$ cat config.mk
export PLATFORM = asap7
export DESIGN_NAME = ks_note_sequencer_flat
export DESIGN_NICKNAME = d
export VERILOG_FILES = /design/src/rtl/ks_note_sequencer_if.sv /design/src/rtl/ks_note_sequencer.sv /design/src/flat_wrapper.sv
export SDC_FILE = /design/constraint.sdc
export NUM_CORES = 1
export LEC_CHECK = 0
export ABC_AREA = 1
export BUFFER_PORTS_ARGS = -buffer_cell BUFx2_ASAP7_75t_R
export CORE_ASPECT_RATIO = 1.1
export CORE_MARGIN = 1.2
export CORE_UTILIZATION = 50
export CORNER = BC
export CTS_CLUSTER_SIZE = 16
export DETAILED_ROUTE_END_ITERATION = 6
export PLACE_DENSITY = 0.7
export SLEW_MARGIN = 20
export SYNTH_ARGS = -nofsm -noshare
export SYNTH_HDL_FRONTEND = slang
export SYNTH_SLANG_ARGS = --single-unit
export TNS_END_PERCENT = 10
$ cat constraint.sdc
# times in ps, capacitances in fF
create_clock -name clk -period 290 [get_ports clk]
set_input_delay 58 -clock clk [delete_from_list [all_inputs] [get_ports clk]]
set_output_delay 58 -clock clk [all_outputs]
set_load 1 [all_outputs]
$ cat src/rtl/ks_note_sequencer_if.sv
// Pattern-write bus from the register map and the period/pluck pair sent to the KS core.
interface ks_note_sequencer_if #(
   parameter int unsigned STEPS    = 8,
   parameter int unsigned PERIOD_W = 8,
   parameter int unsigned DUR_W    = 8
);
   localparam int unsigned AW = $clog2(STEPS);

   logic                cfg_we;
   logic [AW-1:0]       cfg_addr;
   logic [PERIOD_W-1:0] cfg_period;
   logic [DUR_W-1:0]    cfg_dur;
   logic [PERIOD_W-1:0] ks_period;
   logic                ks_pluck;

   modport master (
      output cfg_we, cfg_addr, cfg_period, cfg_dur,
      input  ks_period, ks_pluck
   );

   modport slave (
      input  cfg_we, cfg_addr, cfg_period, cfg_dur,
      output ks_period, ks_pluck
   );
endinterface

$ cat src/rtl/ks_note_sequencer.sv
// Step sequencer for the Karplus-Strong engine: walks a pattern RAM, sets the period,
// plucks the string and holds each step for a number of I2S frames.
module ks_note_sequencer #(
   parameter int unsigned STEPS        = 8,
   parameter int unsigned PERIOD_W     = 8,
   parameter int unsigned DUR_W        = 8,
   parameter int unsigned PLUCK_CYCLES = 4
) (
   input  logic                     clk,
   input  logic                     rst,
   ks_note_sequencer_if.slave       bus,
   input  logic                     enable,
   input  logic                     loop,
   input  logic [$clog2(STEPS):0]   num_steps,
   input  logic                     sample_tick,
   output logic [$clog2(STEPS)-1:0] step_idx,
   output logic                     busy,
   output logic                     done
);
   localparam int unsigned AW = $clog2(STEPS);
   localparam int unsigned PW = $clog2(PLUCK_CYCLES + 1);
   localparam logic [AW:0] STEPS_N = (AW + 1)'(STEPS);
   localparam logic [AW:0] ONE_N   = (AW + 1)'(1);

   typedef enum logic [2:0] {StIdle, StLoad, StEval, StPluck, StHold, StAdv, StDone} state_e;

   state_e state_q, state_d;

   logic [PERIOD_W-1:0] mem_period [STEPS];
   logic [DUR_W-1:0]    mem_dur    [STEPS];
   logic [PERIOD_W-1:0] rd_period_q;
   logic [DUR_W-1:0]    rd_dur_q;

   logic [AW-1:0]       step_q;
   logic [DUR_W-1:0]    frame_q;
   logic [PW-1:0]       pluck_cnt_q;
   logic [PERIOD_W-1:0] period_q;

   logic [AW:0] steps_eff;
   logic        last_step;
   logic        wrap;
   logic        pluck_last;
   logic        hold_over;

   assign steps_eff  = (num_steps > STEPS_N) ? STEPS_N : num_steps;
   // A shortened pattern (step already past the new end) is treated as the last step.
   assign last_step  = (steps_eff == '0) || ({1'b0, step_q} >= steps_eff - ONE_N);
   assign wrap       = last_step && loop && (steps_eff != '0);
   assign pluck_last = (pluck_cnt_q == PW'(PLUCK_CYCLES - 1));
   assign hold_over  = (frame_q >= rd_dur_q);

   // Pattern RAM: no reset, read-before-write on the registered read port.
   always_ff @(posedge clk) begin
      if (bus.cfg_we) begin
         mem_period[bus.cfg_addr] <= bus.cfg_period;
         mem_dur[bus.cfg_addr]    <= bus.cfg_dur;
      end
      if (state_q == StLoad) begin
         rd_period_q <= mem_period[step_q];
         rd_dur_q    <= mem_dur[step_q];
      end
   end

   always_ff @(posedge clk) begin
      if (rst) state_q <= StIdle;
      else     state_q <= state_d;
   end

   always_comb begin
      state_d = state_q;
      if (!enable) begin
         state_d = StIdle;
      end else begin
         unique case (state_q)
            StIdle:  state_d = (steps_eff == '0) ? StDone : StLoad;
            StLoad:  state_d = StEval;
            StEval: begin
               if (rd_dur_q == '0)         state_d = StAdv;
               else if (rd_period_q == '0) state_d = StHold;
               else                        state_d = StPluck;
            end
            StPluck: if (pluck_last) state_d = StHold;
            StHold:  if (hold_over)  state_d = StAdv;
            StAdv:   state_d = (last_step && !wrap) ? StDone : StLoad;
            StDone:  state_d = StDone;
            default: state_d = StIdle;
         endcase
      end
   end

   always_ff @(posedge clk) begin
      if (rst) begin
         step_q      <= '0;
         frame_q     <= '0;
         pluck_cnt_q <= '0;
         period_q    <= '0;
      end else if (!enable) begin
         step_q      <= '0;
         frame_q     <= '0;
         pluck_cnt_q <= '0;
      end else begin
         unique case (state_q)
            StIdle: begin
               step_q  <= '0;
               frame_q <= '0;
            end
            StLoad: begin
               frame_q     <= '0;
               pluck_cnt_q <= '0;
            end
            StEval: begin
               if (rd_dur_q != '0 && rd_period_q != '0) period_q <= rd_period_q;
            end
            StPluck: begin
               pluck_cnt_q <= pluck_last ? '0 : pluck_cnt_q + PW'(1);
               if (sample_tick) frame_q <= frame_q + DUR_W'(1);
            end
            StHold: begin
               if (hold_over)        frame_q <= '0;
               else if (sample_tick) frame_q <= frame_q + DUR_W'(1);
            end
            StAdv: begin
               if (!last_step) step_q <= step_q + AW'(1);
               else if (wrap)  step_q <= '0;
            end
            default: ;
         endcase
      end
   end

   always_comb begin
      busy         = 1'b0;
      done         = 1'b0;
      bus.ks_pluck = 1'b0;
      unique case (state_q)
         StLoad, StEval, StHold, StAdv: busy = 1'b1;
         StPluck: begin
            busy         = 1'b1;
            bus.ks_pluck = 1'b1;
         end
         StDone:  done = 1'b1;
         default: ;
      endcase
   end

   assign bus.ks_period = period_q;
   assign step_idx      = step_q;
endmodule

$ cat src/flat_wrapper.sv
// flat-port wrapper written by rule: the top's interface ports become plain ports
module ks_note_sequencer_flat 
#(
   parameter int unsigned STEPS        = 8,
   parameter int unsigned PERIOD_W     = 8,
   parameter int unsigned DUR_W        = 8,
   parameter int unsigned PLUCK_CYCLES = 4
)
  (clk, rst, enable, loop, num_steps, sample_tick, step_idx, busy, done, bus_cfg_we, bus_cfg_addr, bus_cfg_period, bus_cfg_dur, bus_ks_period, bus_ks_pluck);
  ks_note_sequencer_if #(.STEPS(STEPS), .PERIOD_W(PERIOD_W), .DUR_W(DUR_W)) bus_i ();
  input  logic clk;
  input  logic rst;
  input  logic enable;
  input  logic loop;
  input  logic [$clog2(STEPS):0] num_steps;
  input  logic sample_tick;
  output logic [$clog2(STEPS)-1:0] step_idx;
  output logic busy;
  output logic done;
  input wire logic [$bits(bus_i.cfg_we)-1:0] bus_cfg_we;
  input wire logic [$bits(bus_i.cfg_addr)-1:0] bus_cfg_addr;
  input wire logic [$bits(bus_i.cfg_period)-1:0] bus_cfg_period;
  input wire logic [$bits(bus_i.cfg_dur)-1:0] bus_cfg_dur;
  output wire logic [$bits(bus_i.ks_period)-1:0] bus_ks_period;
  output wire logic [$bits(bus_i.ks_pluck)-1:0] bus_ks_pluck;
  assign bus_i.cfg_we = bus_cfg_we;
  assign bus_i.cfg_addr = bus_cfg_addr;
  assign bus_i.cfg_period = bus_cfg_period;
  assign bus_i.cfg_dur = bus_cfg_dur;
  assign bus_ks_period = bus_i.ks_period;
  assign bus_ks_pluck = bus_i.ks_pluck;
  ks_note_sequencer #(.STEPS(STEPS), .PERIOD_W(PERIOD_W), .DUR_W(DUR_W), .PLUCK_CYCLES(PLUCK_CYCLES)) u_core (.clk(clk), .rst(rst), .bus(bus_i), .enable(enable), .loop(loop), .num_steps(num_steps), .sample_tick(sample_tick), .step_idx(step_idx), .busy(busy), .done(done));
endmodule
==> key figures, run 1 <==
Drt
  • M2 wire length: 1010 um
  • Routed wire length on M4: approximately 180 um
  • DRC: 0
  • Pre-antenna DRT Iters: 4
  • Via count: between 7000 and 8000
  • Total routed wirelength: ~2300 um
  • M3 wire len: between 1000 and 1500 um
  • Post-route ant nets: 0
  • Avg WL per Cell: 2.03 um
  • DR iter-0 viols: a little over 90
  • Vias per inst: 6.98

Worst setup path
  • Cell chain of the critical path: NAND2x2, NOR2x1, OR4x1, BUFx2
  • Element type at the critical path start: register
  • Worst Path Max Fanout: 6
  • Critical path's slowest cell: DFFHQNx1
  • Critical R2R Capture: u_core.rd_dur_q[1]
  • Setup CP Type: reg -> out
  • Worst reg-to-reg setup slack: 72 ps
  • Worst reg2reg path startpoint: u_core.step_idx[1]
  • Data required, critical path: roughly 230 ps
  • Worst reg2reg path depth: 5
  • Crit end category: output port
  • Crit path DAT: 217 ps
  • CP max stage delay: approximately 57 ps

Timing
  • Clock Skew: about 4.8 ps
  • Final min period: roughly 270 ps
  • Max_slew headroom: 70.3%
  • Tcrit/Tclk final: 94.7%
  • Worst-Margin Slew: 95.0 ps
  • Slew Limit Fails: 0
  • Final worst slack: ~15 ps
  • Final hold vios: 0
  • Hold slack final: 11.6 ps
  • Unrepaired setup endpoints after global routing: no
  • # setup viols final: 0
  • Max Freq: 3.64 GHz
  • Post-Route Setup TNS: 0 ps

Cells and area
  • Finished Cell Area: ~130 um^2
  • Antenna cells: 0
  • Share of layout cells above drive strength 1: around 23%
  • P&R area growth vs syn: 8.39%
  • # nets final: between 1000 and 1500

CTS
  • Clock buffer count from CTS: 17
  • Post-CTS setup buffer count: 0
  • CTS tree: done
  • Worst-path clk slew: between 10 and 15 ps
  • CTS max path bufs: 2
  • CTS Sinks: about 170
  • H-Tree Level Count: 4
  • Hold_buf cts: 0
  • # resized after CTS: 0
  • Clk Latency, worst-skew pair: roughly 64 ps
  • Root buf cell: BUFx4

Synthesis
  • Sequential area share after synthesis: about two fifths
  • Largest family of logic cells by synthesized area: compound AO/OA/AOI/OAI gates
  • Xor/xnor cell area share of the yosys netlist: 1.35%
  • Ys async rst share: 0%
  • Synth cell count leaders: DFFHQNx1, AO21x1, NAND2x1
  • Distinct cells, synth: 33
  • Syn nets: 987
  • Seq cells post-synth: 169
  • Largest area contributor in the netlist: DFFHQNx1
  • Compound-gate portion of the synthesized area: 26.5%
  • Simple-gate share of the synthesized area: between 20% and 30%
  • Top-count cell post-synth: DFFHQNx1
  • Synth Instances: approximately 960
  • Synth Flop Type: DFFHQNx1
  • Top post-synthesis cells by area: DFFHQNx1, AO21x1, NAND2x1, OA21x2, NOR2x1
  • Post-Synthesis Cell Area: around 120 um^2
  • Post-synthesis adder-cell area fraction: less than 1%
  • Ys Warns: 1
  • Avg Inst Size Synth: 0.124 um^2
  • Top-area cell type share of the netlist area: 41.4%

Floorplan
  • I/O pin cnt: 43
  • Die Area: between 300 and 400 um^2
  • Die Span X: 17.1 um
  • Core Area: approximately 230 um^2
  • Die height: 18.6 um
  • Starting Density: around half
  • Number of core rows: 59

Power and ir drop
  • Sw Share: 27.1%
  • Pwr Density: around 20000 mW/mm^2
  • Clock power share: 32.8%
  • Max VDD drop: 5750 uV
  • Register share of total power: approximately half
  • Comb pwr share: around a fifth
  • Int Pwr: roughly 0.0019 W
  • P_leak: between 70 and 80 nW
  • NetSw: slightly below 0.0007 W

Hold path
  • Hold depth: 2
  • Hold Crit Endpoint: u_core.mem_period[0][1]
  • Worst Hold Class: in -> reg
  • Hold_sp: bus_cfg_period[1]

Placement
  • Input/output buffers: 42
  • HPWL Detailed: 1540 um
  • GPL Wtd Cong: about 0.56
  • DP Worst Slack: between 60 and 70 ps
  • Placed inst area: 123 um^2

Global routing
  • Number of global-route vias before repair: 7044
  • Tot GR Track Use: about 8.7%
  • Largest net degree at the start of global routing: 36
  • First-pass GRT wire length: about 3600 um
  • Total gr overflow: 0

Flow run
  • Max cap viols: 0

Status
  • Status: finished clean
==> metrics by stage <==
step	cells	util, %	power [W]
after detailed placement	1088	52.9	0.00175
after global routing	1119	55.3	0.00263
after floorplan	958	-	0.00168
final	1119	55.3	0.00256
after CTS	1119	55.3	0.00257
after global placement	1088	52.9	0.00174
==> metal layers <==
metal  vias to the layer above  share of wire [%]  GRT usage [%]
M4                          31                7.8           2.30
M5                           0                1.7           1.99
M7                           -                  0              0
M3                         317                 46           16.7
M2                        4287                 44           21.4
M6                           0                  0              0
M1                        3176                  -              -
==> placed cells by master (no fill, tap or decap), types with 4 or more instances in the layout <==
cell type | synthesis | layout
BUFx2 | 41 | 42
OAI22x1 | 5 | 5
OA21x2 | 90 | 90
NOR2x1 | 88 | 88
XOR2x2 | 8 | 8
AND3x1 | 8 | 8
BUFx3 | 7 | 20
INVx6 | 0 | 5
OR4x1 | 9 | 9
NAND2x1 | 132 | 132
AO221x1 | 15 | 15
INVx5 | 2 | 4
BUFx10 | 0 | 16
NAND3x1 | 5 | 5
OA211x2 | 7 | 7
AND4x1 | 14 | 14
INVx2 | 8 | 8
INVx1 | 125 | 125
AO21x1 | 144 | 144
NOR2x2 | 6 | 6
INVx3 | 5 | 7
AOI21x1 | 22 | 22
NOR3x1 | 5 | 5
OAI21x1 | 26 | 26
DFFHQNx1 | 169 | 169
==> critical path, delay by kind of cell, from the launching register on <==
family,cells,cell delay (ps)
buffers and inverters,1,15
and+or+nand+nor,3,82
DFF,1,57
==> state kept, by name (all words and copies together), names as in the netlist <==
name                  cells
u_core.frame_q            8
u_core.mem_dur           64
u_core.step_idx           3
u_core.pluck_cnt_q        3
u_core.bus.ks_period      8
u_core.rd_period_q        8
u_core.mem_period        64
u_core.state_q            3
u_core.rd_dur_q           8
==> logic make-up after synthesis <==
group | after synthesis
fa+ha+maj | 1
xor+xnor | 10
compound gates | 311
flops | 169
buf+inv | 191
simple gates | 276
==> worst max-delay path by stage <==
stage	startpoint	endpoint	slack, ps	cells after the start
6_report	u_core.state_q[0]	busy	15	4
4_1_cts	u_core.state_q[0]	busy	14	4
3_5_place_dp	u_core.step_idx[1]	u_core.rd_dur_q[1]	69	5
5_1_grt	u_core.state_q[0]	busy	6	4
3_3_place_gp	u_core.step_idx[1]	u_core.rd_dur_q[1]	70	5
2_1_floorplan	u_core.state_q[0]	busy	102	3
==> power by group through the flow <==
stage | Clock [W] | Combinational (W) | Sequential [W]
4_1_cts | 0.000845 | 0.000488 | 0.00124
6_report | 0.000841 | 0.000487 | 0.00124
5_1_grt | 0.000871 | 0.000511 | 0.00124
3_3_place_gp | 0 | 0.000482 | 0.00126
2_1_floorplan | 0 | 0.000438 | 0.00125
3_5_place_dp | 0 | 0.000485 | 0.00126
==> cell type report <==
type                            instances  area, um^2
Fill cell                            1240         104
Multi-Input combinational cell        598        59.1
Sequential cell                       169        49.3
Inverter                              140        6.50
Timing Repair Buffer                   63        4.96
Clock buffer                           22        4.62
Tap cell                              118        3.44
Clock inverter                          9       0.933
Note: power is estimated with default switching activity, not from simulation.
==> inputs of run 2 (changes only) <==
--- a/config.mk
+++ b/config.mk
@@ -7,12 +7,11 @@
 export LEC_CHECK = 0
 export ABC_AREA = 1
 export BUFFER_PORTS_ARGS = -buffer_cell BUFx2_ASAP7_75t_R
-export CORE_ASPECT_RATIO = 1.1
 export CORE_MARGIN = 1.2
 export CORE_UTILIZATION = 50
 export CORNER = BC
-export CTS_CLUSTER_SIZE = 16
 export DETAILED_ROUTE_END_ITERATION = 6
+export GPL_TIMING_DRIVEN = 0
 export PLACE_DENSITY = 0.7
 export SLEW_MARGIN = 20
 export SYNTH_ARGS = -nofsm -noshare
==> run 2 against run 1 <==
  * Routed wire length increased by 17%
  * Sequential share of layout area decreased by 0.79 points
  * Fmax decreased by 1.8%
  * Clock skew increased by 0.58 ps
  * Cell count increased by 2.1%
  * Cell area increased by 2.1%
  * Flip-flop and latch count unchanged
  * Non-clock buffer count increased by 29
  * Critical path depth increased by 1
  * Register-to-register slack improved by 14 ps
  * Via count increased by 5.6%
  * Critical path type unchanged
  * Critical endpoint unchanged
==> key figures, run 2 (synthesized netlist as in run 1, its figures left out) <==
Timing
  • Tcrit/Tclk final: 96.4% (+1.7 points)
  • Max_slew headroom: 76.1% (+5.8 points)
  • Slew Limit Fails: 0 (unchanged)
  • Max Freq: 3.58 GHz (-1.8%)
  • # setup viols final: 0 (unchanged)
  • Worst-Margin Slew: 76.5 ps (-18.4 ps)
  • Final worst slack: 10.4 ps (-4.99 ps)
  • Clock Skew: 5.35 ps (+0.582 ps)
  • Unrepaired setup endpoints after global routing: no
  • Final hold vios: 0 (unchanged)
  • Final min period: 280 ps (+4.99 ps)
  • Post-Route Setup TNS: 0 ps (unchanged)

Placement
  • Input/output buffers: 41 (-2.4%)
  • Placed inst area: 125 um^2 (+1.5%)
  • HPWL Detailed: 1960 um (+27%)
  • DP Worst Slack: 77.6 ps (+8.55 ps)
  • GPL Wtd Cong: 0.560 (+0.57%)
  • Placed Instances: 1111 (+2.1%)

Worst setup path
  • Setup CP Type: reg -> out
  • Crit end category: output port
  • Crit path DAT: 222 ps (+5 ps)
  • Data required, critical path: 232 ps (about the same)
  • Worst Path Max Fanout: 10 (+4)
  • Element type at the critical path start: register

CTS
  • Post-CTS setup buffer count: 0 (unchanged)
  • Clk Latency, worst-skew pair: 66 ps (+2 ps)
  • CTS max path bufs: 2 (unchanged)
  • # resized after CTS: 0 (unchanged)
  • H-Tree Level Count: 4 (unchanged)
  • CTS Sinks: 169 (unchanged)
  • Root buf cell: BUFx4
  • Worst-path clk slew: 18 ps (+5 ps)
  • Clock buffer count from CTS: 17 (unchanged)
  • Hold_buf cts: 0 (unchanged)
  • CTS tree: done

Drt
  • DR iter-0 viols: 179 (+97%)
  • Pre-antenna DRT Iters: 4 (unchanged)
  • Post-route ant nets: 0 (unchanged)
  • Via count: 8247 (+5.6%)
  • M2 wire length: 1100 um (+8.9%)
  • M3 wire len: 1300 um (+24%)
  • Avg WL per Cell: 2.32 um (+14%)
  • Total routed wirelength: 2650 um (+17%)
  • Routed wire length on M4: 219 um (+24%)
  • DRC: 0 (unchanged)
  • Vias per inst: 7.22 (+3.4%)

Cells and area
  • Filler cells: 1338 (+7.9%)
  • Largest regs: u_core.mem_dur (64), u_core.mem_period (64)
  • Finished Cell Area: 132 um^2 (+2.1%)
  • Most used cells in the layout excluding fill and tap cells: DFFHQNx1, AO21x1, NAND2x1
  • Antenna cells: 0 (unchanged)
  • Commonest non-fill, non-tap cell in the layout: DFFHQNx1
  • # nets final: 1047 (+2.8%)
  • Share of layout cells above drive strength 1: 25.4% (+2.2 points)
  • Final cell count without fillers: 1143 (+2.1%)
  • P&R area growth vs syn: 10.7%

Global routing
  • First-pass GRT wire length: 4020 um (+13%)
  • Number of global-route vias before repair: 7505 (+6.5%)
  • Tot GR Track Use: 10.2% (+1.5 points)
  • Largest net degree at the start of global routing: 18 (-50%)
  • Total gr overflow: 0 (unchanged)

Status
  • Status: finished clean

Floorplan
  • Core Area: 232 um^2 (-0.53%)
  • Starting Density: 51.3% (+0.27 points)
  • Die Area: 318 um^2 (about the same)
  • I/O pin cnt: 43 (unchanged)
  • Number of core rows: 56 (-5.1%)
  • Die Span X: 17.8 um (+4.2%)
  • Die height: 17.8 um (-4.1%)

Power and ir drop
  • Max VDD drop: 6600 uV (+15%)
  • Pwr Density: 19400 mW/mm^2 (-2.6%)
  • P_leak: 79.8 nW (+2.4%)

Hold path
  • Worst Hold Class: in -> reg

Flow run
  • Max cap viols: 0 (unchanged)
-- run 2: cell types whose count changed in the layout (fill, tap and decap cells not counted), moves of 2 or more --
cell | previous run | this run
BUFx2 | 42 | 83
BUFx3 | 20 | 7
BUFx12 | 3 | 0
CKINVDCx5p33 | 0 | 3
CKINVDCx6p67 | 0 | 2
INVx6 | 5 | 3
INVx8 | 0 | 2
-- run 2: where the power goes --
part           switching (W)  internal (W)  total, W
logic               0.000232      0.000266  0.000498
registers           0.000103       0.00113   0.00123
clock network       0.000403      0.000417  0.000820
-- run 2: per-stage QoR --
step | total power [W] | hold slack [ps] | util [%]
final | 0.00255 | 7.69 | 56.7
after global placement | 0.00175 | 38.4 | 54.0
after detailed placement | 0.00176 | 38.0 | 54.0
after floorplan | 0.00168 | 36.3 | -
after CTS | 0.00255 | 10.0 | 56.7
after global routing | 0.00261 | 8.26 | 56.7
-- run 2: area by class of cell --
class | count | area [um^2] | share of cell area [%]
buffer | 51 | 3.98 | 3.02
clock buffer | 19 | 3.88 | 2.95
clock inverter | 13 | 2.55 | 1.94
inverter | 140 | 6.50 | 4.94
multi-input combinational | 598 | 59.1 | 44.9
sequential | 169 | 49.3 | 37.5
tap | 112 | 3.27 | 2.48
timing repair buffer | 41 | 2.99 | 2.27
-- run 2: critical path: stages (launching register included) --
cell and delay (ps):
DFFHQNx1 52, INVx3 16, NOR2x1 14, BUFx2 30
OR4x1 29, BUFx2 15
-- run 2: path summary, 6_finish.rpt --
| kind | from | to | slack, ps | cells after the start |
|---|---|---|---|---|
| max | u_core.state_q[1] | busy | 10 | 5 |
| min | rst | u_core.bus.ks_period[5] | 8 | 2 |
| max reg2reg | u_core.state_q[0] | u_core.rd_dur_q[4] | 86 | 7 |
| min reg2reg | u_core.rd_period_q[4] | u_core.rd_period_q[4] | 39 | 1 |
-- run 2: metal layers --
metal  share of wire [%]  global-route usage, %
M7                     0                      0
M6                     0                      0
M5                   1.2                   1.73
M4                   8.3                   2.23
M3                    49                   21.0
M2                    41                   24.3
==> inputs of run 3 (changes only) <==
--- a/config.mk
+++ b/config.mk
@@ -12,7 +12,7 @@
 export CORNER = BC
 export DETAILED_ROUTE_END_ITERATION = 6
 export GPL_TIMING_DRIVEN = 0
-export PLACE_DENSITY = 0.7
+export PLACE_DENSITY = 0.73
 export SLEW_MARGIN = 20
 export SYNTH_ARGS = -nofsm -noshare
 export SYNTH_HDL_FRONTEND = slang
==> constraint.sdc (replaced) <==
# times in ps, capacitances in fF
create_clock -name clk -period 245 [get_ports clk]
set_input_delay 49 -clock clk [delete_from_list [all_inputs] [get_ports clk]]
set_output_delay 49 -clock clk [all_outputs]
set_load 1 [all_outputs]
==> run 3 against run 2 <==
  * Clock skew rose by 0.91 ps
  * Die area did not move
  * Sequential share of layout area fell by 0.33 points
  * Register-to-register slack got worse by 58 ps
  * Global-route usage rose by 0.081 points
  * Combinational power rose by 20%
  * Worst setup slack got worse by 10 ps
  * Cell count rose by 0.79%
  * Power rose by 23%
  * Count of clock-buffer cells in the layout rose by 2
  * Hold slack got worse by 5.7 ps
  * Largest power group unchanged
==> key figures, run 3 (synthesized netlist as in run 1, its figures left out) <==
Status
  • Status: finished clean

Timing
  • Final hold vios: 0 (unchanged)
  • Hold slack final: 1.95 ps (-5.74 ps)
  • Clock Skew: 6.27 ps (+0.914 ps)
  • Worst-Margin Slew: 75.1 ps (-1.44 ps)
  • Unrepaired setup endpoints after global routing: yes
  • Slew Limit Fails: 0 (unchanged)
  • # setup viols final: 0 (unchanged)
  • Max Freq: between 4 and 5 GHz
  • Post-Route Setup TNS: 0 ps (unchanged)
  • Final min period: approximately 240 ps
  • Tcrit/Tclk final: about 100%
  • Max_slew headroom: 76.5% (+0.45 points)

Power and ir drop
  • P_leak: 81.6 nW (+2.3%)
  • Pwr Density: 23500 mW/mm^2 (+21%)
  • Pwr Total: 0.00312 W (+23%)
  • Max VDD drop: 8030 uV (+22%)

Cells and area
  • Finished Cell Area: 133 um^2 (+0.94%)
  • Share of layout cells above drive strength 1: 26.5% (+1.1 points)
  • Antenna cells: 0 (unchanged)
  • Largest regs: u_core.mem_dur (64), u_core.mem_period (64)
  • Most used cells in the layout excluding fill and tap cells: DFFHQNx1, AO21x1, NAND2x1
  • Flip-flop and latch area: 49.3 um^2 (about the same)
  • P&R area growth vs syn: 11.7%
  • # nets final: 1056 (+0.86%)
  • Filler cells: 1250 (-6.6%)
  • End-of-flow core utilization: 57.3% (+0.53 points)
  • Multi-input combinational cell area: 59.3 um^2 (+0.20%)
  • Commonest non-fill, non-tap cell in the layout: DFFHQNx1

Worst setup path
  • Critical path's slowest cell: DFFHQNx2
  • Crit end category: output port
  • CP top delay family: flip-flops
  • Data required, critical path: 196 ps (-36 ps)
  • CP max stage delay: 56 ps (+4 ps)
  • Crit path DAT: 196 ps (-26 ps)
  • CP Buf/Inv Count: 2 (-1)
  • Setup CP Type: reg -> out
  • Cell chain of the critical path: NOR2x2, BUFx6f, OR4x1, BUFx2
  • Worst Path Max Fanout: 10 (unchanged)
  • Element type at the critical path start: register

Placement
  • GPL Wtd Cong: 0.560 (about the same)
  • Input/output buffers: 41 (unchanged)
  • HPWL Detailed: 1950 um (-0.53%)
  • Placed inst area: 125 um^2 (unchanged)

Floorplan
  • Starting Density: 51.3% (unchanged)
  • Core Area: 232 um^2 (unchanged)
  • Die height: 17.8 um (unchanged)
  • Die Span X: 17.8 um (unchanged)
  • I/O pin cnt: 43 (unchanged)
  • Die Area: 318 um^2 (unchanged)
  • Number of core rows: 56 (unchanged)

CTS
  • CTS max path bufs: 2 (unchanged)
  • Clk Latency, worst-skew pair: 66 ps (about the same)
  • Worst-path clk slew: 16 ps (-2 ps)
  • Clock buffer count from CTS: 17 (unchanged)
  • H-Tree Level Count: 4 (unchanged)
  • Root buf cell: BUFx4
  • CTS tree: done
  • CTS Sinks: 169 (unchanged)

Global routing
  • Tot GR Track Use: 10.2% (+0.081 points)
  • First-pass GRT wire length: 4060 um (+1.0%)
  • Number of global-route vias before repair: 7500 (-0.067%)
  • Total gr overflow: 0 (unchanged)
  • Largest net degree at the start of global routing: 20 (+2)

Hold path
  • Worst Hold Class: in -> reg

Drt
  • Pre-antenna DRT Iters: 6 (+2)
  • Via count: 8383 (+1.6%)
  • Avg WL per Cell: 2.32 um (-0.11%)
  • DR iter-0 viols: 200 (+12%)
  • DRC: 0 (unchanged)
  • Post-route ant nets: 0 (unchanged)
  • Vias per inst: 7.28 (+0.85%)
  • Total routed wirelength: 2670 um (+0.68%)

Flow run
  • Max cap viols: 0 (unchanged)
[run 3: power by group]
part,switching (W),internal (W),total (W)
logic,0.000278,0.000320,0.000599
clock network,0.000456,0.000610,0.00107
registers,0.000121,0.00134,0.00146
total,0.000856,0.00227,0.00312
[run 3: routing by layer]
metal	GRT usage, %	vias to the layer above	wire length, um
M1	-	3253	-
M2	24.2	4665	1060
M3	21.1	428	1320
M4	2.78	37	252
M5	1.54	0	33
M6	0	0	0
M7	0	-	0
[run 3: final cells by class]
| cell class | count | area share (%) |
|---|---|---|
| well taps | 112 | 2.46 |
| clock buffers | 21 | 3.70 |
| multi-input cells | 598 | 44.6 |
| repair buffers | 52 | 2.94 |
| plain buffers | 49 | 2.95 |
| flip-flops and latches | 169 | 37.1 |
| clock inverters | 11 | 1.31 |
| inverters | 140 | 4.91 |
[run 3: worst paths after layout]
check / start / to / slack, ps / cells after the start
worst min register to register: u_core.rd_period_q[4] / u_core.rd_period_q[4] / 39 / 1
worst max-delay path: u_core.state_q[0] / busy / 0.2 / 4
worst min-delay path: bus_cfg_period[5] / u_core.mem_period[0][5] / 2 / 2
worst max register to register: u_core.step_idx[0] / u_core.rd_dur_q[3] / 27 / 7
[run 3: what timing repair did]
item / 4_1_cts / 5_1_grt
hold buffers: 1 / 2
pin swaps: 2 / 1
endpoints found under the hold margin: 2 / 6
setup buffers: 4 / 4
gates resized for setup: 9 / 2
setup endpoints to repair: 2 / 4
[run 3: metrics by stage]
stage | worst slack, ps | instances
2_1_floorplan | 58.6 | 958
3_3_place_gp | 41.0 | 1111
3_5_place_dp | 41.1 | 1111
4_1_cts | -0.479 | 1147
5_1_grt | -7.85 | 1152
6_report | 0.196 | 1152
